This run uses the ASAP7 PDK with modified .lib files. The gates' delay, capacitance and power values were changed, so the results differ from those of the original ASAP7. The other PDK files (.lef, .gds, wire RC) are unchanged.

### config.mk
export PLATFORM = asap7
export DESIGN_NAME = proj_minhash_sketch_flat
export DESIGN_NICKNAME = d
export VERILOG_FILES = /design/src/rtl/proj_minhash_sketch_pkg.sv /design/src/rtl/proj_minhash_sketch_if.sv /design/src/rtl/proj_minhash_encode.sv /design/src/rtl/proj_minhash_sketch.sv /design/src/flat_wrapper.sv
export SDC_FILE = /design/constraint.sdc
export NUM_CORES = 1
export LEC_CHECK = 0
export ABC_AREA = 0
export ABC_CLOCK_PERIOD_IN_PS = 760
export BUFFER_PORTS_ARGS = -buffer_cell BUFx2_ASAP7_75t_R
export CAP_MARGIN = 15
export CORE_UTILIZATION = 36
export CORNER = TC
export CTS_BUF_LIST = BUFx4_ASAP7_75t_R
export CTS_CLUSTER_DIAMETER = 40
export CTS_CLUSTER_SIZE = 40
export DETAILED_ROUTE_END_ITERATION = 8
export SYNTH_ARGS = -nofsm -noshare
export SYNTH_HDL_FRONTEND = slang
export SYNTH_SLANG_ARGS = --single-unit
export TC_NLDM_LIB_FILES = /design/modified/asap7sc7p5t_AO_RVT_TT_nldm_211120.lib /design/modified/asap7sc7p5t_INVBUF_RVT_TT_nldm_220122.lib /design/modified/asap7sc7p5t_OA_RVT_TT_nldm_211120.lib /design/modified/asap7sc7p5t_SIMPLE_RVT_TT_nldm_211120.lib /design/modified/asap7sc7p5t_SEQ_RVT_TT_nldm_220123.lib
### constraint.sdc
# times in ps, capacitances in fF
create_clock -name clk -period 760 [get_ports clk]
set_input_delay 114 -clock clk [delete_from_list [all_inputs] [get_ports clk]]
set_output_delay 114 -clock clk [all_outputs]
set_load 1 [all_outputs]
### src/rtl/proj_minhash_sketch_pkg.sv
`default_nettype none
// ============================================================================
// Module   : proj_minhash_sketch_pkg
// Purpose  : Shared constants and types for the MinHash sketch block:
//            default geometry, nucleotide codes, FSM state and record type.
// Ports    : none (package)
// Revision : 1.0  initial release
// ============================================================================
package proj_minhash_sketch_pkg;

  localparam int                MH_K           = 16;
  localparam int                MH_DATA_BITS   = 8;
  localparam int                MH_HASH_BITS   = 16;
  localparam logic [2*MH_K-1:0] MH_HASH_MULT   = 32'h9E3779B1;
  localparam int                MH_SEGMENT_LEN = 64;
  localparam int                MH_POS_BITS    = $clog2(MH_SEGMENT_LEN);

  localparam logic [1:0] NT_A = 2'd0;
  localparam logic [1:0] NT_C = 2'd1;
  localparam logic [1:0] NT_G = 2'd2;
  localparam logic [1:0] NT_T = 2'd3;

  typedef enum logic [0:0] {
    MH_IDLE  = 1'b0,
    MH_ACCUM = 1'b1
  } mh_state_t;

  typedef struct packed {
    logic [MH_HASH_BITS-1:0] hash;
    logic [MH_POS_BITS-1:0]  pos;
    logic [MH_POS_BITS:0]    count;
    logic                    empty;
  } mh_sketch_t;

endpackage
`default_nettype wire

### src/rtl/proj_minhash_sketch_if.sv
`default_nettype none
// ============================================================================
// Module   : proj_minhash_sketch_if
// Purpose  : Streaming k-mer input and sketch-record output bundle.
// Ports    : in_valid/in_kmer/in_last   k-mer window stream (no backpressure)
//            out_valid                  one-cycle record strobe
//            out_min_hash/out_min_pos/out_count/out_empty  record fields
//            modport master drives the stream, modport slave is the sketcher.
// Revision : 1.0  initial release
// ============================================================================
interface proj_minhash_sketch_if
  import proj_minhash_sketch_pkg::*;
#(
  parameter int K         = MH_K,
  parameter int DATA_BITS = MH_DATA_BITS,
  parameter int HASH_BITS = MH_HASH_BITS,
  parameter int POS_BITS  = MH_POS_BITS
) ();

  logic                   in_valid;
  logic [K*DATA_BITS-1:0] in_kmer;
  logic                   in_last;
  logic                   out_valid;
  logic [HASH_BITS-1:0]   out_min_hash;
  logic [POS_BITS-1:0]    out_min_pos;
  logic [POS_BITS:0]      out_count;
  logic                   out_empty;

  modport master (
    output in_valid, in_kmer, in_last,
    input  out_valid, out_min_hash, out_min_pos, out_count, out_empty
  );

  modport slave (
    input  in_valid, in_kmer, in_last,
    output out_valid, out_min_hash, out_min_pos, out_count, out_empty
  );

endinterface
`default_nettype wire

### src/rtl/proj_minhash_encode.sv
`default_nettype none
// ============================================================================
// Module   : proj_minhash_encode
// Purpose  : Combinational ASCII nucleotide to 2-bit code (case-insensitive).
// Ports    : byte_i  genome byte
//            code_o  2-bit nucleotide code (A=0 C=1 G=2 T=3)
//            bad_o   byte is not one of ACGT/acgt
// Revision : 1.0  initial release
// ============================================================================
module proj_minhash_encode
  import proj_minhash_sketch_pkg::*;
#(
  parameter int DATA_BITS = MH_DATA_BITS
) (
  input  logic [DATA_BITS-1:0] byte_i,
  output logic [1:0]           code_o,
  output logic                 bad_o
);

  localparam logic [DATA_BITS-1:0] c_UA = DATA_BITS'(8'h41);
  localparam logic [DATA_BITS-1:0] c_UC = DATA_BITS'(8'h43);
  localparam logic [DATA_BITS-1:0] c_UG = DATA_BITS'(8'h47);
  localparam logic [DATA_BITS-1:0] c_UT = DATA_BITS'(8'h54);
  localparam logic [DATA_BITS-1:0] c_LA = DATA_BITS'(8'h61);
  localparam logic [DATA_BITS-1:0] c_LC = DATA_BITS'(8'h63);
  localparam logic [DATA_BITS-1:0] c_LG = DATA_BITS'(8'h67);
  localparam logic [DATA_BITS-1:0] c_LT = DATA_BITS'(8'h74);

  always_comb begin
    code_o = NT_A;
    bad_o  = 1'b0;
    case (byte_i)
      c_UA, c_LA: code_o = NT_A;
      c_UC, c_LC: code_o = NT_C;
      c_UG, c_LG: code_o = NT_G;
      c_UT, c_LT: code_o = NT_T;
      default:    bad_o  = 1'b1;
    endcase
  end

endmodule
`default_nettype wire

### src/rtl/proj_minhash_sketch.sv
`default_nettype none
// ============================================================================
// Module   : proj_minhash_sketch
// Purpose  : Streaming MinHash sketcher. Each beat is one K-byte k-mer; it is
//            2-bit encoded (S1), multiplicatively hashed (S2), and the minimum
//            hash over a segment is tracked (S3). One record per segment.
// Ports    : clk    clock
//            rst_n  synchronous active-low reset
//            bus    proj_minhash_sketch_if.slave (stream in, record out)
// Revision : 1.0  initial release
// ============================================================================
module proj_minhash_sketch
  import proj_minhash_sketch_pkg::*;
#(
  parameter int               K           = MH_K,
  parameter int               DATA_BITS   = MH_DATA_BITS,
  parameter int               HASH_BITS   = MH_HASH_BITS,
  parameter logic [2*K-1:0]   HASH_MULT   = MH_HASH_MULT,
  parameter int               SEGMENT_LEN = MH_SEGMENT_LEN,
  parameter int               POS_BITS    = $clog2(SEGMENT_LEN)
) (
  input  logic                  clk,
  input  logic                  rst_n,
  proj_minhash_sketch_if.slave  bus
);

  localparam int                CNT_W     = POS_BITS + 1;
  localparam logic [CNT_W-1:0]  c_SEG_LEN = CNT_W'(SEGMENT_LEN);

  // ---------------- S1: encode ----------------
  logic [2*K-1:0] w_code;
  logic [K-1:0]   w_bad;

  for (genvar gi = 0; gi < K; gi++) begin : g_enc
    proj_minhash_encode #(.DATA_BITS(DATA_BITS)) u_enc (
      .byte_i (bus.in_kmer[gi*DATA_BITS +: DATA_BITS]),
      .code_o (w_code[2*gi +: 2]),
      .bad_o  (w_bad[gi])
    );
  end

  logic [2*K-1:0] s1_code_q;
  logic           s1_bad_q, s1_last_q, s1_valid_q;

  always_ff @(posedge clk) begin
    if (!rst_n) begin
      s1_code_q  <= '0;
      s1_bad_q   <= 1'b0;
      s1_last_q  <= 1'b0;
      s1_valid_q <= 1'b0;
    end else begin
      s1_code_q  <= w_code;
      s1_bad_q   <= |w_bad;
      s1_last_q  <= bus.in_last & bus.in_valid;
      s1_valid_q <= bus.in_valid;
    end
  end

  // ---------------- S2: hash ----------------
  // Product is kept at 2K bits (mod 2^2K); the hash is its top HASH_BITS.
  logic [2*K-1:0]       w_prod;
  logic [HASH_BITS-1:0] w_hash;
  assign w_prod = s1_code_q * HASH_MULT;
  assign w_hash = w_prod[2*K-1 -: HASH_BITS];

  if (HASH_BITS < 2*K) begin : g_prod_low
    logic w_unused_prod_low;
    assign w_unused_prod_low = ^w_prod[2*K-HASH_BITS-1:0];
  end

  logic [HASH_BITS-1:0] s2_hash_q;
  logic                 s2_bad_q, s2_last_q, s2_valid_q;

  always_ff @(posedge clk) begin
    if (!rst_n) begin
      s2_hash_q  <= '0;
      s2_bad_q   <= 1'b0;
      s2_last_q  <= 1'b0;
      s2_valid_q <= 1'b0;
    end else begin
      s2_hash_q  <= w_hash;
      s2_bad_q   <= s1_bad_q;
      s2_last_q  <= s1_last_q;
      s2_valid_q <= s1_valid_q;
    end
  end

  // ---------------- S3: min tracker FSM ----------------
  mh_state_t            state_q, state_d;
  logic [CNT_W-1:0]     cnt_q, cnt_d;
  logic [HASH_BITS-1:0] min_q, min_d;
  logic [POS_BITS-1:0]  pos_q, pos_d;
  logic                 seen_q, seen_d;
  logic                 close_d;
  logic [CNT_W-1:0]     w_cnt_inc;

  assign w_cnt_inc = cnt_q + CNT_W'(1);

  always_comb begin
    state_d = state_q;
    cnt_d   = cnt_q;
    min_d   = min_q;
    pos_d   = pos_q;
    seen_d  = seen_q;
    close_d = 1'b0;
    case (state_q)
      MH_IDLE: begin
        if (s2_valid_q) begin
          cnt_d   = CNT_W'(1);
          min_d   = s2_bad_q ? '1 : s2_hash_q;
          pos_d   = '0;
          seen_d  = !s2_bad_q;
          close_d = s2_last_q;
          state_d = s2_last_q ? MH_IDLE : MH_ACCUM;
        end
      end
      MH_ACCUM: begin
        if (s2_valid_q) begin
          // Strict '<' keeps the earliest position on ties.
          if (!s2_bad_q && (!seen_q || (s2_hash_q < min_q))) begin
            min_d  = s2_hash_q;
            pos_d  = cnt_q[POS_BITS-1:0];
            seen_d = 1'b1;
          end
          cnt_d = w_cnt_inc;
          if (s2_last_q || (w_cnt_inc == c_SEG_LEN)) begin
            close_d = 1'b1;
            state_d = MH_IDLE;
          end
        end
      end
      default: state_d = MH_IDLE;
    endcase
  end

  logic                 out_valid_q, out_empty_q;
  logic [HASH_BITS-1:0] out_hash_q;
  logic [POS_BITS-1:0]  out_pos_q;
  logic [CNT_W-1:0]     out_count_q;

  always_ff @(posedge clk) begin
    if (!rst_n) begin
      state_q     <= MH_IDLE;
      cnt_q       <= '0;
      min_q       <= '1;
      pos_q       <= '0;
      seen_q      <= 1'b0;
      out_valid_q <= 1'b0;
      out_hash_q  <= '1;
      out_pos_q   <= '0;
      out_count_q <= '0;
      out_empty_q <= 1'b0;
    end else begin
      state_q     <= state_d;
      cnt_q       <= cnt_d;
      min_q       <= min_d;
      pos_q       <= pos_d;
      seen_q      <= seen_d;
      out_valid_q <= close_d;
      // Record fields hold their value until the next segment closes.
      if (close_d) begin
        out_hash_q  <= min_d;
        out_pos_q   <= pos_d;
        out_count_q <= cnt_d;
        out_empty_q <= !seen_d;
      end
    end
  end

  assign bus.out_valid    = out_valid_q;
  assign bus.out_min_hash = out_hash_q;
  assign bus.out_min_pos  = out_pos_q;
  assign bus.out_count    = out_count_q;
  assign bus.out_empty    = out_empty_q;

endmodule
`default_nettype wire

### src/flat_wrapper.sv
// flat-port wrapper written by rule: the top's interface ports become plain ports
module proj_minhash_sketch_flat import proj_minhash_sketch_pkg::*;
#(
  parameter int               K           = MH_K,
  parameter int               DATA_BITS   = MH_DATA_BITS,
  parameter int               HASH_BITS   = MH_HASH_BITS,
  parameter logic [2*K-1:0]   HASH_MULT   = MH_HASH_MULT,
  parameter int               SEGMENT_LEN = MH_SEGMENT_LEN,
  parameter int               POS_BITS    = $clog2(SEGMENT_LEN)
)
  (clk, rst_n, bus_in_valid, bus_in_kmer, bus_in_last, bus_out_valid, bus_out_min_hash, bus_out_min_pos, bus_out_count, bus_out_empty);
  proj_minhash_sketch_if #(.K(K), .DATA_BITS(DATA_BITS), .HASH_BITS(HASH_BITS), .POS_BITS(POS_BITS)) bus_i ();
  input  logic clk;
  input  logic rst_n;
  input wire logic [$bits(bus_i.in_valid)-1:0] bus_in_valid;
  input wire logic [$bits(bus_i.in_kmer)-1:0] bus_in_kmer;
  input wire logic [$bits(bus_i.in_last)-1:0] bus_in_last;
  output wire logic [$bits(bus_i.out_valid)-1:0] bus_out_valid;
  output wire logic [$bits(bus_i.out_min_hash)-1:0] bus_out_min_hash;
  output wire logic [$bits(bus_i.out_min_pos)-1:0] bus_out_min_pos;
  output wire logic [$bits(bus_i.out_count)-1:0] bus_out_count;
  output wire logic [$bits(bus_i.out_empty)-1:0] bus_out_empty;
  assign bus_i.in_valid = bus_in_valid;
  assign bus_i.in_kmer = bus_in_kmer;
  assign bus_i.in_last = bus_in_last;
  assign bus_out_valid = bus_i.out_valid;
  assign bus_out_min_hash = bus_i.out_min_hash;
  assign bus_out_min_pos = bus_i.out_min_pos;
  assign bus_out_count = bus_i.out_count;
  assign bus_out_empty = bus_i.out_empty;
  proj_minhash_sketch #(.K(K), .DATA_BITS(DATA_BITS), .HASH_BITS(HASH_BITS), .HASH_MULT(HASH_MULT), .SEGMENT_LEN(SEGMENT_LEN), .POS_BITS(POS_BITS)) u_core (.clk(clk), .rst_n(rst_n), .bus(bus_i));
endmodule
### asap7_excerpts/config.mk
# From asap7/config.mk (excerpt)
# The design's config.mk overrides what is set with ?=.
export DONT_USE_CELLS          = *x1p*_ASAP7* *xp*_ASAP7*
export DONT_USE_CELLS          += SDF* ICG*
export IO_PLACER_H             ?= M4
export IO_PLACER_V             ?= M5
export MIN_ROUTING_LAYER       ?= M2
export MIN_CLK_ROUTING_LAYER   ?= M4
export MAX_ROUTING_LAYER       ?= M7
### asap7_excerpts/tech.lef
# From asap7/lef/asap7_tech_1x_201209.lef (excerpt)
LAYER M1
  TYPE ROUTING ;
  DIRECTION VERTICAL ;
  PITCH 0.036 ;
  WIDTH 0.018 ;
END M1
LAYER M2
  TYPE ROUTING ;
  DIRECTION HORIZONTAL ;
  WIDTH 0.018 ;
  PITCH 0.045 0.036 ;
END M2
LAYER M3
  TYPE ROUTING ;
  DIRECTION VERTICAL ;
  PITCH 0.036 ;
  WIDTH 0.018 ;
END M3
LAYER M4
  TYPE ROUTING ;
  DIRECTION HORIZONTAL ;
  PITCH 0.048 ;
  WIDTH 0.024 ;
END M4
LAYER M5
  TYPE ROUTING ;
  DIRECTION VERTICAL ;
  PITCH 0.048 ;
  WIDTH 0.024 ;
END M5
LAYER M6
  TYPE ROUTING ;
  DIRECTION HORIZONTAL ;
  PITCH 0.064 ;
  WIDTH 0.032 ;
END M6
LAYER M7
  TYPE ROUTING ;
  DIRECTION VERTICAL ;
  PITCH 0.064 ;
  WIDTH 0.032 ;
  TYPE ROUTING ;
  DIRECTION VERTICAL ;
END M7
# From asap7/lef/asap7sc7p5t_28_R_1x_220121a.lef (excerpt)
SITE asap7sc7p5t
  CLASS CORE ;
  SIZE 0.054 BY 0.270 ;
END asap7sc7p5t
### asap7_excerpts/setRC.tcl
# From asap7/setRC.tcl (excerpt)
# Resistance in kohm and capacitance in fF, per um of wire. Final timing uses extracted values instead.
set_layer_rc -layer M2 -resistance 4.62311E-02 -capacitance 1.84542E-01
set_layer_rc -layer M3 -resistance 3.63251E-02 -capacitance 1.53955E-01
set_layer_rc -layer M4 -resistance 2.03083E-02 -capacitance 1.89434E-01
set_layer_rc -layer M5 -resistance 1.93005E-02 -capacitance 1.71593E-01
set_layer_rc -layer M6 -resistance 1.18619E-02 -capacitance 1.76146E-01
set_layer_rc -layer M7 -resistance 1.25311E-02 -capacitance 1.47030E-01
set_wire_rc -signal -resistance 3.23151E-02 -capacitance 1.73323E-01
set_wire_rc -clock -resistance 5.13971E-02 -capacitance 1.44549E-01
### asap7_excerpts/modified/cells.lib
/* modified .lib: these are not the original PDK's values */
/* An excerpt, not the whole library; the values are the modified ones that the flow read. Cells:
   for some kinds of gate, the type with the most instances after synthesis of run 1. Some cells of
   the worst setup path after synthesis of run 1 are included. Delay tables are given for some arcs
   of that path, cut to the rows and columns near its slews and loads. Where several tables fit an
   arc's edges, the slowest sets its delay; tables that set no delay on this path are left out. The
   other tables are samples, cut to their first index points. Units and nominal conditions, the same
   in each file, are given once. Everything else is left out. */
/* /design/modified/asap7sc7p5t_AO_RVT_TT_nldm_211120.lib (modified) */
library (asap7sc7p5t_AO_RVT_TT_nldm_211120) {
  delay_model : table_lookup;
  capacitive_load_unit (1,ff);
  leakage_power_unit : "1pW";
  time_unit : "1ps";
  voltage_unit : "1V";
  nom_voltage : 0.7;
  lu_table_template (delay_template_7x7_x1) {
    variable_1 : input_net_transition;
    variable_2 : total_output_net_capacitance;
  }
  cell (AO21x1_ASAP7_75t_R) {
    area : 0.08748;
    leakage_power () {
      value : 137.106;
    }
    pin (Y) {
      direction : output;
      function : "(A1 * A2) + (B)";
      max_capacitance : 46.08;
    }
    pin (A1) {
      direction : input;
      capacitance : 0.567145;
      rise_capacitance : 0.567145;
      fall_capacitance : 0.558429;
    }
    pin (A2) {
      direction : input;
      capacitance : 0.58142;
      rise_capacitance : 0.58142;
      fall_capacitance : 0.581002;
    }
    pin (B) {
      direction : input;
      capacitance : 0.582152;
      rise_capacitance : 0.5758;
      fall_capacitance : 0.582152;
    }
  }
  cell (AO221x1_ASAP7_75t_R) {
    area : 0.1458;
    pin (Y) {
      direction : output;
      function : "(A1 * A2) + (B1 * B2) + (C)";
      max_capacitance : 46.08;
      timing () {
        related_pin : "B1";
        timing_sense : positive_unate;
        timing_type : combinational;
        when : "(A1 * !A2 * B2 * !C)";
        cell_rise (delay_template_7x7_x1) {
          index_1 ("5, 10");
          index_2 ("0.72, 1.44");
          values ( \
            "15.2126, 17.6891", \
            "16.1561, 18.6278" \
          );
        }
      }
    }
    pin (A1) {
      direction : input;
      capacitance : 0.481348;
      rise_capacitance : 0.474219;
      fall_capacitance : 0.481348;
    }
    pin (A2) {
      direction : input;
      capacitance : 0.446358;
      rise_capacitance : 0.4441;
      fall_capacitance : 0.446358;
    }
    pin (B1) {
      direction : input;
      capacitance : 0.528193;
      rise_capacitance : 0.527998;
      fall_capacitance : 0.528193;
    }
    pin (B2) {
      direction : input;
      capacitance : 0.494653;
      rise_capacitance : 0.494653;
      fall_capacitance : 0.488993;
    }
    pin (C) {
      direction : input;
      capacitance : 0.491291;
      rise_capacitance : 0.484757;
      fall_capacitance : 0.491291;
    }
  }
}
/* /design/modified/asap7sc7p5t_INVBUF_RVT_TT_nldm_220122.lib (modified) */
library (asap7sc7p5t_INVBUF_RVT_TT_nldm_211120) {
  lu_table_template (delay_template_7x7_x1) {
    variable_1 : input_net_transition;
    variable_2 : total_output_net_capacitance;
  }
  cell (BUFx2_ASAP7_75t_R) {
    area : 0.0729;
    leakage_power () {
      value : 95.4982;
    }
    pin (Y) {
      direction : output;
      function : "A";
      max_capacitance : 92.16;
    }
    pin (A) {
      direction : input;
      capacitance : 0.486194;
      rise_capacitance : 0.486194;
      fall_capacitance : 0.486149;
    }
  }
  cell (BUFx3_ASAP7_75t_R) {
    area : 0.08748;
    pin (Y) {
      direction : output;
      function : "A";
      max_capacitance : 92.16;
      timing () {
        related_pin : "A";
        timing_sense : positive_unate;
        timing_type : combinational;
        cell_fall (delay_template_7x7_x1) {
          index_1 ("40, 80");
          index_2 ("5.76, 11.52");
          values ( \
            "29.5994, 35.3592", \
            "37.3181, 43.2749" \
          );
        }
      }
    }
    pin (A) {
      direction : input;
      capacitance : 0.572927;
      rise_capacitance : 0.572927;
      fall_capacitance : 0.572905;
    }
  }
  cell (INVx1_ASAP7_75t_R) {
    area : 0.04374;
    leakage_power () {
      value : 58.321;
    }
    pin (Y) {
      direction : output;
      function : "!A";
      max_capacitance : 46.08;
      timing () {
        related_pin : "A";
        timing_sense : negative_unate;
        timing_type : combinational;
        cell_rise (delay_template_7x7_x1) {
          index_1 ("10, 20, 40");
          index_2 ("1.44, 2.88, 5.76, 11.52");
          values ( \
            "11.1513, 16.6204, 27.5885, 49.3838", \
            "14.6579, 20.318, 31.1592, 52.8401", \
            "19.8707, 27.1067, 38.3634, 60.0125" \
          );
        }
      }
    }
    pin (A) {
      direction : input;
      capacitance : 0.582732;
      rise_capacitance : 0.582732;
      fall_capacitance : 0.582468;
    }
  }
}
/* /design/modified/asap7sc7p5t_OA_RVT_TT_nldm_211120.lib (modified) */
library (asap7sc7p5t_OA_RVT_TT_nldm_211120) {
  lu_table_template (delay_template_7x7_x1) {
    variable_1 : input_net_transition;
    variable_2 : total_output_net_capacitance;
  }
  cell (OA21x2_ASAP7_75t_R) {
    area : 0.10206;
    leakage_power () {
      value : 124.475;
    }
    pin (Y) {
      direction : output;
      function : "(A1 * B) + (A2 * B)";
      max_capacitance : 92.16;
    }
    pin (A1) {
      direction : input;
      capacitance : 0.599059;
      rise_capacitance : 0.590917;
      fall_capacitance : 0.599059;
    }
    pin (A2) {
      direction : input;
      capacitance : 0.631682;
      rise_capacitance : 0.630638;
      fall_capacitance : 0.631682;
    }
    pin (B) {
      direction : input;
      capacitance : 0.618466;
      rise_capacitance : 0.618466;
      fall_capacitance : 0.61032;
    }
  }
  cell (OA31x2_ASAP7_75t_R) {
    area : 0.2187;
    pin (Y) {
      direction : output;
      function : "(A1 * B1) + (A2 * B1) + (A3 * B1)";
      max_capacitance : 92.16;
      timing () {
        related_pin : "A2";
        timing_sense : positive_unate;
        timing_type : combinational;
        cell_rise (delay_template_7x7_x1) {
          index_1 ("10, 20, 40");
          index_2 ("1.44, 2.88, 5.76");
          values ( \
            "20.8206, 23.8267, 28.8893", \
            "23.1653, 26.1558, 31.2209", \
            "27.8432, 30.8273, 35.9009" \
          );
        }
      }
    }
    pin (A1) {
      direction : input;
      capacitance : 0.952296;
      rise_capacitance : 0.934808;
      fall_capacitance : 0.952296;
    }
    pin (A2) {
      direction : input;
      capacitance : 0.957222;
      rise_capacitance : 0.941486;
      fall_capacitance : 0.957222;
    }
    pin (A3) {
      direction : input;
      capacitance : 1.14873;
      rise_capacitance : 1.14873;
      fall_capacitance : 1.14714;
    }
    pin (B1) {
      direction : input;
      capacitance : 0.541944;
      rise_capacitance : 0.541944;
      fall_capacitance : 0.533573;
    }
  }
}
/* /design/modified/asap7sc7p5t_SIMPLE_RVT_TT_nldm_211120.lib (modified) */
library (asap7sc7p5t_SIMPLE_RVT_TT_nldm_211120) {
  lu_table_template (delay_template_7x7_x1) {
    variable_1 : input_net_transition;
    variable_2 : total_output_net_capacitance;
  }
  power_lut_template (power_template_7x7_x1) {
    variable_1 : input_transition_time;
    variable_2 : total_output_net_capacitance;
  }
  cell (AND3x1_ASAP7_75t_R) {
    area : 0.08748;
    leakage_power () {
      value : 135.018;
    }
    pin (Y) {
      direction : output;
      function : "(A * B * C)";
      max_capacitance : 46.08;
      timing () {
        related_pin : "B";
        timing_sense : positive_unate;
        timing_type : combinational;
        cell_fall (delay_template_7x7_x1) {
          index_1 ("5, 10, 20");
          index_2 ("2.88, 5.76");
          values ( \
            "15.0046, 21.4193", \
            "16.2671, 22.6847", \
            "18.5868, 25.0233" \
          );
        }
      }
    }
    pin (A) {
      direction : input;
      capacitance : 0.595653;
      rise_capacitance : 0.594993;
      fall_capacitance : 0.595653;
    }
    pin (B) {
      direction : input;
      capacitance : 0.558545;
      rise_capacitance : 0.558545;
      fall_capacitance : 0.546512;
    }
    pin (C) {
      direction : input;
      capacitance : 0.557813;
      rise_capacitance : 0.557813;
      fall_capacitance : 0.54467;
    }
  }
  cell (FAx1_ASAP7_75t_R) {
    area : 0.20412;
    leakage_power () {
      value : 256.749;
    }
    pin (CON) {
      direction : output;
      function : "(!A * !B) + (!A * !CI) + (!B * !CI)";
      max_capacitance : 46.08;
      internal_power () {
        related_pin : "CI";
        when : "(!A * B)";
        rise_power (power_template_7x7_x1) {
          index_1 ("5, 10");
          index_2 ("0.72, 1.44");
          values ( \
            "0.252791, 0.253772", \
            "0.251003, 0.251867" \
          );
        }
      }
    }
    pin (SN) {
      direction : output;
      function : "(A * B * !CI) + (A * !B * CI) + (!A * B * CI) + (!A * !B * !CI)";
      max_capacitance : 46.08;
      timing () {
        related_pin : "B";
        timing_sense : positive_unate;
        timing_type : combinational;
        when : "(A * !CI)";
        cell_fall (delay_template_7x7_x1) {
          index_1 ("10, 20, 40");
          index_2 ("0.72, 1.44, 2.88, 5.76, 11.52");
          values ( \
            "33.313, 45.0689, 68.2871, 114.297, 206.113", \
            "35.5404, 47.3665, 70.6288, 116.714, 208.592", \
            "39.7974, 51.7807, 75.1066, 121.295, 213.271" \
          );
        }
      }
      timing () {
        related_pin : "B";
        timing_sense : non_unate;
        timing_type : combinational;
        cell_fall (delay_template_7x7_x1) {
          index_1 ("10, 20, 40");
          index_2 ("0.72, 1.44, 2.88, 5.76");
          values ( \
            "32.8462, 44.6709, 67.93, 114.011", \
            "35.3901, 47.3893, 70.5708, 116.783", \
            "40.7321, 52.5574, 75.7526, 121.794" \
          );
        }
      }
    }
    pin (A) {
      direction : input;
      capacitance : 1.47984;
      rise_capacitance : 1.47686;
      fall_capacitance : 1.47984;
    }
    pin (B) {
      direction : input;
      capacitance : 1.61734;
      rise_capacitance : 1.61665;
      fall_capacitance : 1.61734;
    }
    pin (CI) {
      direction : input;
      capacitance : 1.21051;
      rise_capacitance : 1.20876;
      fall_capacitance : 1.21051;
    }
  }
  cell (NAND2x1_ASAP7_75t_R) {
    area : 0.08748;
    leakage_power () {
      value : 83.0243;
    }
    pin (Y) {
      direction : output;
      function : "(!A) + (!B)";
      max_capacitance : 46.08;
    }
    pin (A) {
      direction : input;
      capacitance : 1.01989;
      rise_capacitance : 1.01989;
      fall_capacitance : 0.98259;
    }
    pin (B) {
      direction : input;
      capacitance : 1.02004;
      rise_capacitance : 1.01851;
      fall_capacitance : 1.02004;
    }
  }
  cell (NAND3x1_ASAP7_75t_R) {
    area : 0.16038;
    pin (Y) {
      direction : output;
      function : "(!A) + (!B) + (!C)";
      max_capacitance : 46.08;
      timing () {
        related_pin : "C";
        timing_sense : negative_unate;
        timing_type : combinational;
        cell_rise (delay_template_7x7_x1) {
          index_1 ("10, 20, 40");
          index_2 ("0.72, 1.44");
          values ( \
            "15.0265, 17.9365", \
            "18.5002, 21.2808", \
            "25.0261, 28.3017" \
          );
        }
      }
    }
    pin (A) {
      direction : input;
      capacitance : 1.33239;
      rise_capacitance : 1.33126;
      fall_capacitance : 1.33239;
    }
    pin (B) {
      direction : input;
      capacitance : 1.29814;
      rise_capacitance : 1.29814;
      fall_capacitance : 1.24339;
    }
    pin (C) {
      direction : input;
      capacitance : 1.24424;
      rise_capacitance : 1.24424;
      fall_capacitance : 1.18431;
    }
  }
  cell (NOR2x1_ASAP7_75t_R) {
    area : 0.08748;
    leakage_power () {
      value : 85.3453;
    }
    pin (Y) {
      direction : output;
      function : "(!A * !B)";
      max_capacitance : 46.08;
      timing () {
        related_pin : "A";
        timing_sense : negative_unate;
        timing_type : combinational;
        cell_rise (delay_template_7x7_x1) {
          index_1 ("5, 10, 20");
          index_2 ("0.72, 1.44, 2.88");
          values ( \
            "10.2557, 13.356, 19.4637", \
            "11.9173, 15.042, 21.1814", \
            "14.5553, 18.0323, 24.2046" \
          );
        }
      }
    }
    pin (A) {
      direction : input;
      capacitance : 0.821115;
      rise_capacitance : 0.790269;
      fall_capacitance : 0.821115;
    }
    pin (B) {
      direction : input;
      capacitance : 0.834088;
      rise_capacitance : 0.834088;
      fall_capacitance : 0.832062;
    }
  }
  cell (OR2x2_ASAP7_75t_R) {
    area : 0.08748;
    leakage_power () {
      value : 121.651;
    }
    pin (Y) {
      direction : output;
      function : "(A) + (B)";
      max_capacitance : 92.16;
      timing () {
        related_pin : "A";
        timing_sense : positive_unate;
        timing_type : combinational;
        cell_rise (delay_template_7x7_x1) {
          index_1 ("5, 10");
          index_2 ("1.44, 2.88");
          values ( \
            "13.27, 15.6897", \
            "14.5353, 16.9664" \
          );
        }
      }
    }
    pin (A) {
      direction : input;
      capacitance : 0.57259;
      rise_capacitance : 0.559868;
      fall_capacitance : 0.57259;
    }
    pin (B) {
      direction : input;
      capacitance : 0.588463;
      rise_capacitance : 0.588463;
      fall_capacitance : 0.587102;
    }
  }
  cell (XNOR2x1_ASAP7_75t_R) {
    area : 0.17496;
    pin (Y) {
      direction : output;
      function : "(A * B) + (!A * !B)";
      max_capacitance : 46.08;
      timing () {
        related_pin : "B";
        timing_sense : positive_unate;
        timing_type : combinational;
        when : "A";
        cell_rise (delay_template_7x7_x1) {
          index_1 ("5, 10");
          index_2 ("0.72, 1.44");
          values ( \
            "12.5878, 13.9396", \
            "13.3322, 14.6829" \
          );
        }
      }
    }
    pin (A) {
      direction : input;
      capacitance : 1.26123;
      rise_capacitance : 1.23368;
      fall_capacitance : 1.26123;
    }
    pin (B) {
      direction : input;
      capacitance : 1.25857;
      rise_capacitance : 1.24952;
      fall_capacitance : 1.25857;
    }
  }
  cell (XNOR2x2_ASAP7_75t_R) {
    area : 0.16038;
    leakage_power () {
      value : 295.671;
    }
    pin (Y) {
      direction : output;
      function : "(A * B) + (!A * !B)";
      max_capacitance : 92.16;
      internal_power () {
        related_pin : "B";
        when : "!A";
        rise_power (power_template_7x7_x1) {
          index_1 ("5, 10");
          index_2 ("1.44, 2.88");
          values ( \
            "0.700258, 0.711466", \
            "0.694597, 0.70534" \
          );
        }
      }
    }
    pin (A) {
      direction : input;
      capacitance : 0.807304;
      rise_capacitance : 0.803766;
      fall_capacitance : 0.807304;
    }
    pin (B) {
      direction : input;
      capacitance : 0.780489;
      rise_capacitance : 0.780489;
      fall_capacitance : 0.693689;
    }
  }
}
/* /design/modified/asap7sc7p5t_SEQ_RVT_TT_nldm_220123.lib (modified) */
library (asap7sc7p5t_SEQ_RVT_TT_nldm_220123) {
  lu_table_template (delay_template_7x7) {
    variable_1 : input_net_transition;
    variable_2 : total_output_net_capacitance;
  }
  power_lut_template (passive_power_template_7x1) {
    variable_1 : input_transition_time;
  }
  cell (DFFHQNx1_ASAP7_75t_R) {
    area : 0.2916;
    leakage_power () {
      value : 151.626;
    }
    pin (QN) {
      direction : output;
      function : "IQN";
      max_capacitance : 46.08;
      timing () {
        related_pin : "CLK";
        timing_sense : non_unate;
        timing_type : rising_edge;
        cell_fall (delay_template_7x7) {
          index_1 ("5, 10");
          index_2 ("2.88, 5.76");
          values ( \
            "67.1972, 81.3632", \
            "69.1787, 83.3452" \
          );
        }
      }
    }
    pin (CLK) {
      direction : input;
      capacitance : 0.564936;
      rise_capacitance : 0.564616;
      fall_capacitance : 0.564936;
      internal_power () {
        when : "(!D * !QN)";
        fall_power (passive_power_template_7x1) {
          index_1 ("5, 10, 20");
          values ( \
            "0.688604, 0.684486, 0.677407" \
          );
        }
      }
    }
    pin (D) {
      direction : input;
      capacitance : 0.664998;
      rise_capacitance : 0.664998;
      fall_capacitance : 0.66129;
    }
    ff (IQN,IQNN) {
      clocked_on : "CLK";
      next_state : "!D";
    }
  }
}
Results with the modified .lib:
## Cells and area after synthesis of run 1, for the excerpt's cell types

Cells by type:

| library cell | count | total area (µm²) |
|---|---|---|
| INVx1 | 422 | 18.458 |
| FAx1 | 193 | 39.395 |
| XNOR2x2 | 121 | 19.406 |
| DFFHQNx1 | 116 | 33.826 |
| AND3x1 | 91 | 7.961 |
| OR2x2 | 82 | 7.173 |
| NOR2x1 | 80 | 6.998 |
| BUFx2 | 73 | 5.322 |
| OA21x2 | 68 | 6.940 |
| AO21x1 | 58 | 5.074 |
| AO221x1 | 30 | 4.374 |
| NAND2x1 | 25 | 2.187 |
| OA31x2 | 6 | 1.312 |
| XNOR2x1 | 4 | 0.700 |
| BUFx3 | 3 | 0.262 |
| NAND3x1 | 2 | 0.321 |
| other types (24) | 411 | 49.382 |
| all cells | 1785 | 209.092 |

## Slew, load and delay along the worst setup path after synthesis of run 1

Ideal clock, no wire load.

- Path kind: register -> register
- Launch clock arrival: 0.0 ps

Arc by arc:

| library cell | arc | edges | slew at the input (ps) | load capacitance (fF) | arc delay (ps) |
|---|---|---|---|---|---|
| DFFHQNx1 | CLK -> QN | rise -> fall | 0.0 | 5.63 | 78.7 |
| BUFx3 | A -> Y | fall -> fall | 59.6 | 7.27 | 34.9 |
| INVx1 | A -> Y | fall -> rise | 19.1 | 8.11 | 39.7 |
| FAx1 | A -> SN | rise -> fall | 70.2 | 1.62 | 61.5 |
| FAx1 | B -> CON | fall -> rise | 42.6 | 1.21 | 31.1 |
| FAx1 | CI -> SN | rise -> fall | 39.8 | 0.58 | 38.4 |
| INVx1 | A -> Y | fall -> rise | 23.9 | 1.62 | 16.4 |
| FAx1 | B -> SN | rise -> fall | 19.5 | 0.58 | 33.0 |
| INVx1 | A -> Y | fall -> rise | 19.9 | 1.48 | 14.8 |
| FAx1 | A -> SN | rise -> fall | 17.3 | 0.58 | 33.3 |
| INVx1 | A -> Y | fall -> rise | 20.6 | 1.48 | 15.0 |
| FAx1 | A -> SN | rise -> rise | 17.5 | 0.58 | 30.7 |
| INVx1 | A -> Y | rise -> fall | 28.3 | 1.62 | 15.3 |
| FAx1 | B -> CON | fall -> rise | 16.9 | 0.58 | 19.8 |
| INVx1 | A -> Y | rise -> fall | 28.3 | 1.62 | 15.3 |
| FAx1 | B -> SN | fall -> fall | 16.9 | 3.21 | 75.2 |
| XOR2x2 | B -> Y | fall -> fall | 59.2 | 2.26 | 26.6 |
| AND3x1 | B -> Y | fall -> fall | 10.1 | 3.43 | 17.5 |
| NAND3x1 | C -> Y | fall -> rise | 17.5 | 0.94 | 18.5 |
| OA31x2 | A2 -> Y | rise -> rise | 20.8 | 1.06 | 22.6 |
| AO221x1 | B1 -> Y | rise -> rise | 9.1 | 1.14 | 17.4 |
| OA222x2 | C2 -> Y | rise -> rise | 11.9 | 3.73 | 32.6 |
| OA31x2 | A2 -> Y | rise -> rise | 20.5 | 1.25 | 22.9 |
| XNOR2x1 | B -> Y | rise -> rise | 9.8 | 1.00 | 13.8 |
| AND2x4 | B -> Y | rise -> rise | 10.9 | 0.66 | 12.0 |

- Data arrival time: 737.1 ps
- Required time: 747.5 ps
- Path slack: 10.4 ps

Results with the modified .lib:
==> results of run 1 <==
[synth_stat cells]
master / instances / share of area (%)
INVx1: 422 / 8.8
FAx1: 193 / 19
XNOR2x2: 121 / 9.3
DFFHQNx1: 116 / 16
XOR2x2: 96 / 7.4
AND3x1: 91 / 3.8
OR2x2: 82 / 3.4
NOR2x1: 80 / 3.3
AND2x2: 76 / 3.2
BUFx2: 73 / 2.5
OA21x2: 68 / 3.3
AO21x1: 58 / 2.4
OA211x2: 57 / 3.2
OR3x1: 40 / 1.7
AND4x1: 32 / 1.6
AO221x1: 30 / 2.1
OAI21x1: 28 / 1.6
NAND2x1: 25 / 1.0
MAJx2: 21 / 1.3
AOI21x1: 10 / 0.56
AO22x1: 8 / 0.50
OA22x2: 8 / 0.56
OAI22x1: 8 / 0.56
OA31x2: 6 / 0.63
AND5x1: 4 / 0.22
AOI22x1: 4 / 0.28
OR4x1: 4 / 0.20
XNOR2x1: 4 / 0.33
BUFx3: 3 / 0.13
AND2x4: 2 / 0.14
INVx2: 2 / 0.056
NAND3x1: 2 / 0.15
OA222x2: 2 / 0.17
OR2x4: 2 / 0.11
OR5x1: 2 / 0.11
AO32x1: 1 / 0.056
BUFx4f: 1 / 0.056
BUFx6f: 1 / 0.070
MAJx3: 1 / 0.070
NAND2x2: 1 / 0.070
[per-layer routing]
| metal | wire length, um | track usage, % |
|---|---|---|
| M4 | 475 | 2.783 |
| M2 | 1666 | 18.56 |
| M5 | 65 | 1.366 |
| M6 | 0 | 0 |
| M7 | 0 | 0 |
| M3 | 2184 | 16.40 |
[final timing paths]
check        cells past startpoint            startpoint  slack [ps]                   end
max                             21  u_core.s1_code_q[10]          31  u_core.s2_hash_q[13]
min                              2           bus_in_last          53      u_core.s1_last_q
max reg2reg                     21  u_core.s1_code_q[10]          31  u_core.s2_hash_q[13]
min reg2reg                      1       u_core.s1_bad_q          55       u_core.s2_bad_q
[worst max-delay path: cells and delay by family, from the launching register on]
kind / cells / cell delay (ps)
adders and majority gates: 7 / 362
buffers and inverters: 6 / 101
AOI/OAI and AO/OA: 4 / 93
xor gates and xnor gates: 3 / 77
DFF: 1 / 68
and+or+nand+nor: 1 / 12
[metrics by stage]
stage,instances,cell area (sq um),setup slack [ps],power (mW)
finish,2125,229.6,31.29,0.4788
global route,2125,229.6,0.01027,0.4942
CTS,2104,227.5,3.634,0.4797
detailed placement,2070,222.6,3.437,0.3485
global placement,2070,222.6,10.51,0.3471
floorplan,1785,209.1,10.42,0.3277
[sequential cells by signal (all words and copies together) (netlist names), 6 cells and up]
name,count
u_core.bus.out_min_pos,6
u_core.min_q,16
u_core.bus.out_count,7
u_core.s1_code_q,32
u_core.s2_hash_q,16
u_core.bus.out_min_hash,16
u_core.pos_q,6
u_core.cnt_q,7
[what timing repair did]
action                                  in CTS  in global routing
endpoints found under the setup margin       2                 10
hold buffers                                 0                  0
setup buffers                                2                 21
gates resized for setup                      0                 10
pin swaps                                    3                 31
[report_power, final]
part / internal, mW / switching [mW]
sequential: 0.224 / 0.00625
combinational: 0.0631 / 0.0492
clock: 0.0465 / 0.0897
total: 0.333 / 0.145
[kinds of logic (layout without fill, tap and decap cells)]
family,Yosys count,count (layout)
buffers and inverters,502,666
flip-flops,116,116
XOR/XNOR,221,221
AO/OA/AOI/OAI,288,288
adder cells (fa/ha/maj),215,215
AND/OR/NAND/NOR,443,443
[area by class of cell]
class | instances | area (sq um)
clock buffers | 17 | 1.735
clock inverters | 15 | 2.945
flip-flops and latches | 116 | 33.84
fillers | 2802 | 341.4
multi-input cells | 1167 | 150.8
repair buffers | 210 | 16.36
well taps | 176 | 5.132
inverters | 424 | 18.71
==> impl_results.md, run 1 <==
- Compound-Gate Fraction of Synth Area: 15.88%
- Total Wirelength: 4.390 mm
- Tmin final: 728.7 ps
- Tot GR Track Use: 8.051%
- First-pass GRT wire length: 7.007 mm
- Via density: 6.824
- CP Capture Type: flop
- PortBufs: 146
- Highest-count cells in the layout ignoring fill and taps: INVx1, FAx1, BUFx2, XNOR2x2, DFFHQNx1
- Cell chain of the critical path: INVx2, BUFx3, FAx1, FAx1, INVx1, FAx1, FAx1, XOR2x2, FAx1, INVx1, FAx1, INVx1, FAx1, XOR2x2, INVx1, AO21x1, OA211x2, OA222x2, OA31x2, XNOR2x1, AND2x4
- Final core occ: 40.21%
- Max Cap Violations: 0
- Nets: 2261
- Achievable Freq: 1372 MHz
- Slew @ Worst Pin: 232.5 ps
- Syn. warnings: 1
- Critical path data required time: 814 ps
- Avg Cell Area, Syn: 0.1171 sq um
- CTS H-tree lvls: 4
- Clock transition at path regs: 21 ps
- Hold WC Path Type: in2reg
- Root Buffer Master: BUFx4
- XOR/XNOR Fraction of Synth Area: 16.98%
- Sequential share of the synthesized area: 16.18%
- Largest stage delay on the critical path: 85 ps
- Lkg Pwr: 244.0 nW
- CTS tree: built
- Post-route DRC: 0
- Most frequent cell on the critical path: FAx1
- Clk Latency, worst-skew pair: 68 ps
- Netlist Area Pre-Place: 209.1 sq um
- CORE AREA: 571.0 sq um
- Adder-Cell Fraction of Synth Area: 20.23%
- Site row count: 88
- Status: finished, final reports clean
- Synth-to-Final Area Change: 9.790%
- RSZ-0062 raised after global routing: false
- Final antenna-violating net count: 0
- Synthesis-stage register bit count: 116
- Clk buf depth: 2
- Simple-Gate Fraction of Synth Area: 19.05%
- Initial core utilization: 36.62%
- DRT iter0 DRCs: 340
- Most common cell after layout, fill and taps aside: INVx1
- 1st-pass router iterations: 6
- Grt ovf: 0
- Clock skew: 5.938 ps
- Final setup vio count: 0
- Synthesized Nets: 2110
- Power Dens Cells: 2086 nW/um^2
- Number of global-route vias before repair: 14.01k
- Die Width: 26.10 um
- Cells after Synth: 1785
- Die Span Y: 26.10 um
- Max Slew Vio Count: 0
- I/O pin count: 163
- Slowest CP cell: FAx1
- Slew headroom: 27.36%
- CTS Buf Count: 17
- ANT cells: 0
- Peak supply drop: 0.9943 mV
- Fin. Hold Viols: 0
- Hpwl dp: 3.678 mm
- Largest family of logic cells by synthesized area: adder cells
- Clock Sinks: 116
- Worst EP arrival: 782 ps
- Vias: 14.50k
- WS Path Type: reg2reg
- Unique masters post-synth: 40
- Startpoint class of the critical path: flop
- WL per Instance: 2.066 um
- Pin count of the biggest net entering global routing: 68
- Hold slack: 52.93 ps
- Share of layout cells above drive strength 1: 40.89%
- Routability cong.: 0.5939
- Fin Setup TNS: 0 ps
- CP max FO: 5
- DIE AREA: 681.2 sq um
- Final Cycle Share: 95.88%
(Power assumes the default switching activity.)
==> inputs of run 2 (changes only) <==
- PLACE_DENSITY_LB_ADDON: not set -> 0.05
Results with the modified .lib:
==> run 2 against run 1 <==
Register-to-register slack improved by 2 ps. Core utilization increased by 0.26 points. Critical path type unchanged. Non-clock buffer count grew 14. Maximum frequency rose by 0.34%. Cell count rose by 0.66%. Flip-flop and latch count unchanged. Hold slack got worse by 4.1 ps.
==> impl_results.md, run 2 (synthesized netlist as in run 1, its figures left out) <==
- DRT iter0 DRCs: 402 (was 340)
- Slew @ Worst Pin: 204.2 ps (was 232.5 ps)
- Hold slack: 48.81 ps (was 52.93 ps)
- CTS H-tree lvls: 4 (unchanged)
- Slew headroom: 36.18% (was 27.36%)
- R2r worst-path depth: 25 (was 21)
- Vias: 14.52k (was 14.50k)
- Peak supply drop: 0.8899 mV (was 0.9943 mV)
- Min-Delay Endpoint: u_core.s1_last_q (unchanged)
- Routability cong.: 0.5875 (was 0.5939)
- Setup slack at placement: -10.55 ps (was 3.437 ps)
- # placed instances: 2082 (was 2070)
- Max Cap Violations: 0 (unchanged)
- Synth-to-Final Area Change: 10.49% (was 9.790%)
- Clock skew: 6.635 ps (was 5.938 ps)
- Post-route DRC: 0 (unchanged)
- Worst reg2reg setup slack: 34 ps (was 31 ps)
- Design Power: 487.2 uW (was 478.8 uW)
- Lkg Pwr: 246.4 nW (was 244.0 nW)
- Tot GR Track Use: 8.968% (was 8.051%)
- Initial core utilization: 36.62% (unchanged)
- CTS Buf Count: 17 (unchanged)
- Status: finished, final reports clean (unchanged)
- Worst EP arrival: 781 ps (was 782 ps)
- Max FFs per register: 32 (unchanged)
- I/O pin count: 163 (unchanged)
- Startpoint class of the critical path: flop (unchanged)
- Pin count of the biggest net entering global routing: 66 (was 68)
- DP Area: 223.9 sq um (was 222.6 sq um)
- Power Dens Cells: 2109 nW/um^2 (was 2086 nW/um^2)
- Worst r2r src: u_core.s1_code_q[2] (was u_core.s1_code_q[10])
- PortBufs: 146 (unchanged)
- Hold_sp: bus_in_last (unchanged)
- Total Wirelength: 4.909 mm (was 4.390 mm)
- Root Buffer Master: BUFx4 (unchanged)
- CTS tree: built (unchanged)
- Hpwl dp: 4.068 mm (was 3.678 mm)
- CP max FO: 5 (unchanged)
- Final Cycle Share: 95.56% (was 95.88%)
- Critical path data required time: 815 ps (was 814 ps)
- Clk Latency, worst-skew pair: 70 ps (was 68 ps)
- Die Span Y: 26.10 um (unchanged)
- Hold WC Path Type: in2reg (unchanged)
- WS Path Type: reg2reg (unchanged)
- Max Slew Vio Count: 0 (unchanged)
- Hold-fix buffers at CTS: 0 (unchanged)
- Clock Sinks: 116 (unchanged)
- Clk buf depth: 2 (unchanged)
- WL per Instance: 2.295 um (was 2.066 um)
- DIE AREA: 681.2 sq um (unchanged)
- Worst flop-to-flop path endpoint: u_core.s2_hash_q[15] (was u_core.s2_hash_q[13])
- CORE AREA: 571.0 sq um (unchanged)
- First-pass GRT wire length: 7.561 mm (was 7.007 mm)
- Die Width: 26.10 um (unchanged)
- Nets: 2275 (was 2261)
- Cell count of the worst hold path: 2 (unchanged)
- Share of layout cells above drive strength 1: 41.26% (was 40.89%)
- Tmin final: 726.3 ps (was 728.7 ps)
- CP Capture Type: flop (unchanged)
- Number of global-route vias before repair: 13.71k (was 14.01k)
- Final worst setup slack: 33.75 ps (was 31.29 ps)
- Site row count: 88 (unchanged)
- 1st-pass router iterations: 6 (unchanged)
- Fin cells: 2139 (was 2125)
- Final antenna-violating net count: 0 (unchanged)
- Biggest register: u_core.s1_code_q (unchanged)
- Clock transition at path regs: 26 ps (was 21 ps)
- Via density: 6.786 (was 6.824)
- Achievable Freq: 1377 MHz (was 1372 MHz)
- Fin. Hold Viols: 0 (unchanged)
- Final setup vio count: 0 (unchanged)
- Grt ovf: 0 (unchanged)
- Highest-count cells in the layout ignoring fill and taps: INVx1, FAx1, BUFx2, XNOR2x2, DFFHQNx1 (unchanged)
- Most common cell after layout, fill and taps aside: INVx1 (unchanged)
- Final core occ: 40.46% (was 40.21%)
- Cell area after layout: 231.0 sq um (was 229.6 sq um)
- ANT cells: 0 (unchanged)
- Fin Setup TNS: 0 ps (unchanged)
## run 2: cell count changes in the layout (fill, tap and decap cells not counted), sizes merged
cell / previous run / this run
BUF: 227 / 241
## run 2: area by class of cell
class	instances	area (sq um)
clock buffer	17	1.735
clock inverter	15	2.945
fill	2979	339.9
inverter	424	18.72
multi-input combinational	1167	150.8
sequential	116	33.83
tap	176	5.132
timing repair buffer	224	17.82
## run 2: critical path: stages, from the launching register on
cell,delay [ps]
DFFHQNx1,73
INVx1,25
FAx1,58
INVx1,25
FAx1,20
INVx1,21
FAx1,37
INVx1,15
FAx1,38
BUFx3,20
XOR2x2,22
XOR2x2,18
FAx1,32
INVx1,16
FAx1,54
AND2x2,24
OA31x2,21
MAJx2,24
AND4x1,22
OA21x2,19
OA31x2,21
AO221x1,19
OA222x2,33
OA31x2,23
XNOR2x1,14
AND2x4,12
## run 2: layer usage
metal	GRT usage, %	share of wire, %	up-vias	wire length (um)
M2	19.93	39	8406	1902
M4	2.703	7.1	66	350
M6	0	0	0	0
M1	-	-	5498	-
M3	19.27	53	546	2582
M7	0	0	-	0
M5	1.437	1.5	0	72
## run 2: repair_timing
action                                  CTS  global route
setup buffers                             2            23
gates resized for setup                   0            10
endpoints found under the setup margin    4            10
cloned                                    0             0
pin swaps                                 1            37
## run 2: worst max path at each step
stage / slack, ps / from / endpoint
final: 34 / u_core.s1_code_q[2] / u_core.s2_hash_q[15]
after global routing: -0.7 / u_core.s1_code_q[2] / u_core.s2_hash_q[15]
after CTS: 0.6 / u_core.s1_code_q[7] / u_core.s2_hash_q[15]
after detailed placement: -11 / u_core.s1_code_q[2] / u_core.s2_hash_q[15]
after global placement: -8 / u_core.s1_code_q[2] / u_core.s2_hash_q[15]
after floorplan: 10 / u_core.s1_code_q[5] / u_core.s2_hash_q[15]
## run 2: power by group
part | internal [mW] | switching [mW]
registers | 0.224 | 0.00591
clock network | 0.0469 | 0.0968
logic | 0.0638 | 0.0500
==> inputs of run 3 (changes only) <==
- ABC_CLOCK_PERIOD_IN_PS: 760 -> 670
- clock period: 760 -> 670 ps (I/O delays scaled with it)
Results with the modified .lib:
==> run 3 against run 2 <==
The flow now finishes with violations (setup timing). Setup slack lost 70 ps. Wire length grew 0.75%. Sequential share of layout area shrank 0.60 points. Design area grew 4.4%. Combinational power grew 20%. Flip-flop and latch count is the same. Critical path depth grew 1. Largest cell class unchanged.
==> impl_results.md, run 3 (synthesized netlist as in run 1, its figures left out) <==
- Status: finished, violations left (was finished, final reports clean)
- Failing checks: setup timing
- Die Span Y: 26.10 um (unchanged)
- Cell count of the worst hold path: 2 (unchanged)
- CP Capture Type: flop (unchanged)
- R2r worst-path depth: 26 (was 25)
- Hold slack: 34.32 ps (was 48.81 ps)
- Top delay family on crit path: adder cells (unchanged)
- WS Path Type: reg2reg (unchanged)
- Initial core utilization: 36.62% (unchanged)
- Clock transition at path regs: 25 ps (was 26 ps)
- Power Dens Cells: 2246 nW/um^2 (was 2109 nW/um^2)
- Clock share of power: 26.6% (was 29.5%)
- WL M3: 2.595 mm (was 2.582 mm)
- Root Buffer Master: BUFx4 (unchanged)
- Clk buf depth: 2 (unchanged)
- Nets: 2397 (was 2275)
- Share of layout cells above drive strength 1: 45.18% (was 41.26%)
- Final setup vio count: 11 (was 0)
- DRT iter0 DRCs: 410 (was 402)
- Filler Cells Inserted: 3000 (was 2979)
- Site row count: 88 (unchanged)
- CTS H-tree lvls: 4 (unchanged)
- Total Wirelength: 4.946 mm (was 4.909 mm)
- Slew headroom: 37.79% (was 36.18%)
- Slowest CP cell: DFFHQNx2 (was DFFHQNx1)
- Biggest register: u_core.s1_code_q (unchanged)
- Synth-to-Final Area Change: 15.34% (was 10.49%)
- Largest stage delay on the critical path: 79 ps (was 73 ps)
- Min-Delay Endpoint: u_core.s1_code_q[5] (was u_core.s1_last_q)
- Grt ovf: 0 (unchanged)
- Slew @ Worst Pin: 199.1 ps (was 204.2 ps)
- Fin cells: 2259 (was 2139)
- Max Slew Vio Count: 0 (unchanged)
- RSZ-0062 raised after global routing: true
- Most frequent cell on the critical path: FAx1 (unchanged)
- Fin. Hold Viols: 0 (unchanged)
- Switching Fraction: 29.78% (was 31.34%)
- CTS tree: built (unchanged)
- Worst reg2reg setup slack: -36 ps (was 34 ps)
- Hpwl dp: 4.133 mm (was 4.068 mm)
- Die Width: 26.10 um (unchanged)
- M2 Routed Length: 1.880 mm (was 1.902 mm)
- Lkg Pwr: 264.5 nW (was 246.4 nW)
- M4 wire len: 372 um (was 350 um)
- DIE AREA: 681.2 sq um (unchanged)
- Buf+Inv Stages, Crit Path: 7 (was 6)
- CP max FO: 3 (was 5)
- Final antenna-violating net count: 0 (unchanged)
- PortBufs: 146 (unchanged)
- Routability cong.: 0.5746 (was 0.5875)
- Max FFs per register: 32 (unchanged)
- I/O pin count: 163 (unchanged)
- Internal power: 380.1 uW (was 334.3 uW)
- Highest-count cells in the layout ignoring fill and taps: INVx1, FAx1, BUFx3, BUFx2, XNOR2x2 (was INVx1, FAx1, BUFx2, XNOR2x2, DFFHQNx1)
- Most common cell after layout, fill and taps aside: INVx1 (unchanged)
- 1st-pass router iterations: 4 (was 6)
- Post-route DRC: 0 (unchanged)
- Pin count of the biggest net entering global routing: 50 (was 66)
- Net Sw Power: 161.3 uW (was 152.7 uW)
- ANT cells: 0 (unchanged)
- First-pass GRT wire length: 7.666 mm (was 7.561 mm)
- # placed instances: 2206 (was 2082)
- Number of global-route vias before repair: 14.30k (was 13.71k)
- Hold_sp: bus_in_kmer[18] (was bus_in_last)
- Startpoint class of the critical path: flop (unchanged)
- Final worst setup slack: -36.21 ps (was 33.75 ps)
- CTS Buf Count: 17 (unchanged)
- Critical path data required time: 726 ps (was 815 ps)
- Clk Latency, worst-skew pair: 70 ps (about the same)
- Worst EP arrival: 762 ps (was 781 ps)
- Worst flop-to-flop path endpoint: u_core.s2_hash_q[15] (unchanged)
- Comb pwr share: 25.3% (was 23.4%)
- Via density: 6.552 (was 6.786)
- Peak supply drop: 0.8611 mV (was 0.8899 mV)
- Clock skew: 5.616 ps (was 6.635 ps)
- Tmin final: 706.2 ps (was 726.3 ps)
- Achievable Freq: 1416 MHz (was 1377 MHz)
- Vias: 14.80k (was 14.52k)
- WL per Instance: 2.189 um (was 2.295 um)
- Worst r2r src: u_core.s1_code_q[1] (was u_core.s1_code_q[2])
- Clock Sinks: 116 (unchanged)
- Hold WC Path Type: in2reg (unchanged)
- CORE AREA: 571.0 sq um (unchanged)
- Sequential share of power: 48.1% (was 47.1%)
- Tot GR Track Use: 9.087% (was 8.968%)
- Final Cycle Share: 105.4% (was 95.56%)
- Max Cap Violations: 0 (unchanged)
==> run 3: area by class of cell <==
type / count / area [sq um] / area share, %
clock buffers: 17 / 1.735 / 0.7194
clock inverters: 13 / 1.429 / 0.5925
inverters: 424 / 18.82 / 7.805
multi-input cells: 1167 / 151.3 / 62.75
flip-flops and latches: 116 / 33.87 / 14.04
well taps: 176 / 5.132 / 2.128
repair buffers: 346 / 28.84 / 11.96
==> run 3: worst max path at each step <==
stage                                    start  slack, ps              endpoint  cells past startpoint
after floorplan            u_core.s1_code_q[1]        -58  u_core.s2_hash_q[15]                     23
after global placement     u_core.s1_code_q[7]        -55  u_core.s2_hash_q[11]                     23
after detailed placement   u_core.s1_code_q[7]        -54  u_core.s2_hash_q[11]                     23
after CTS                  u_core.s1_code_q[1]        -35  u_core.s2_hash_q[15]                     26
after global routing      u_core.s1_code_q[15]        -65  u_core.s2_hash_q[15]                     24
final                      u_core.s1_code_q[1]        -36  u_core.s2_hash_q[15]                     26
==> run 3: power by group through the flow <==
stage                     clock network (mW)  registers [mW]  logic, mW
after floorplan                            0           0.269      0.103
after global placement                     0           0.270      0.134
after detailed placement                   0           0.270      0.135
after CTS                              0.149           0.261      0.137
after global routing                   0.157           0.261      0.144
final                                  0.144           0.261      0.137
==> run 3: worst register-to-register path: cells and delay by family, from the launching register on <==
family,cells,stage delay [ps]
AO/OA/AOI/OAI,6,136
buffers and inverters,7,137
adder cells (fa/ha/maj),7,240
AND/OR/NAND/NOR,3,48
XOR/XNOR,3,54
flip-flops,1,79
==> run 3: routing by layer <==
metal / part of all wire (%) / track usage (%)
M2: 38 / 19.87
M3: 52 / 19.35
M4: 7.5 / 2.857
M5: 1.9 / 1.918
M6: 0 / 0
M7: 0 / 0
==> run 3: per-stage QoR <==
stage | util (%) | setup WS (ps) | TNS [ps] | power, mW | instance area (sq um)
finish | 42.24 | -36.21 | -283.0 | 0.5416 | 241.2
global route | 42.24 | -65.31 | -668.2 | 0.5612 | 241.2
CTS | 42.00 | -35.04 | -294.1 | 0.5462 | 239.8
detailed placement | 41.21 | -53.82 | -494.0 | 0.4056 | 235.3
global placement | 41.21 | -54.79 | -488.6 | 0.4044 | 235.3
floorplan | - | -57.97 | -442.3 | 0.3718 | 209.5
==> run 3: repair_timing <==
| item | CTS | global route |
|---|---|---|
| endpoints found under the hold margin | 0 | 0 |
| gates resized for setup | 7 | 10 |
| setup endpoints to repair | 14 | 15 |
| pin swaps | 62 | 42 |
| setup buffers | 13 | 12 |
| hold buffers | 0 | 0 |
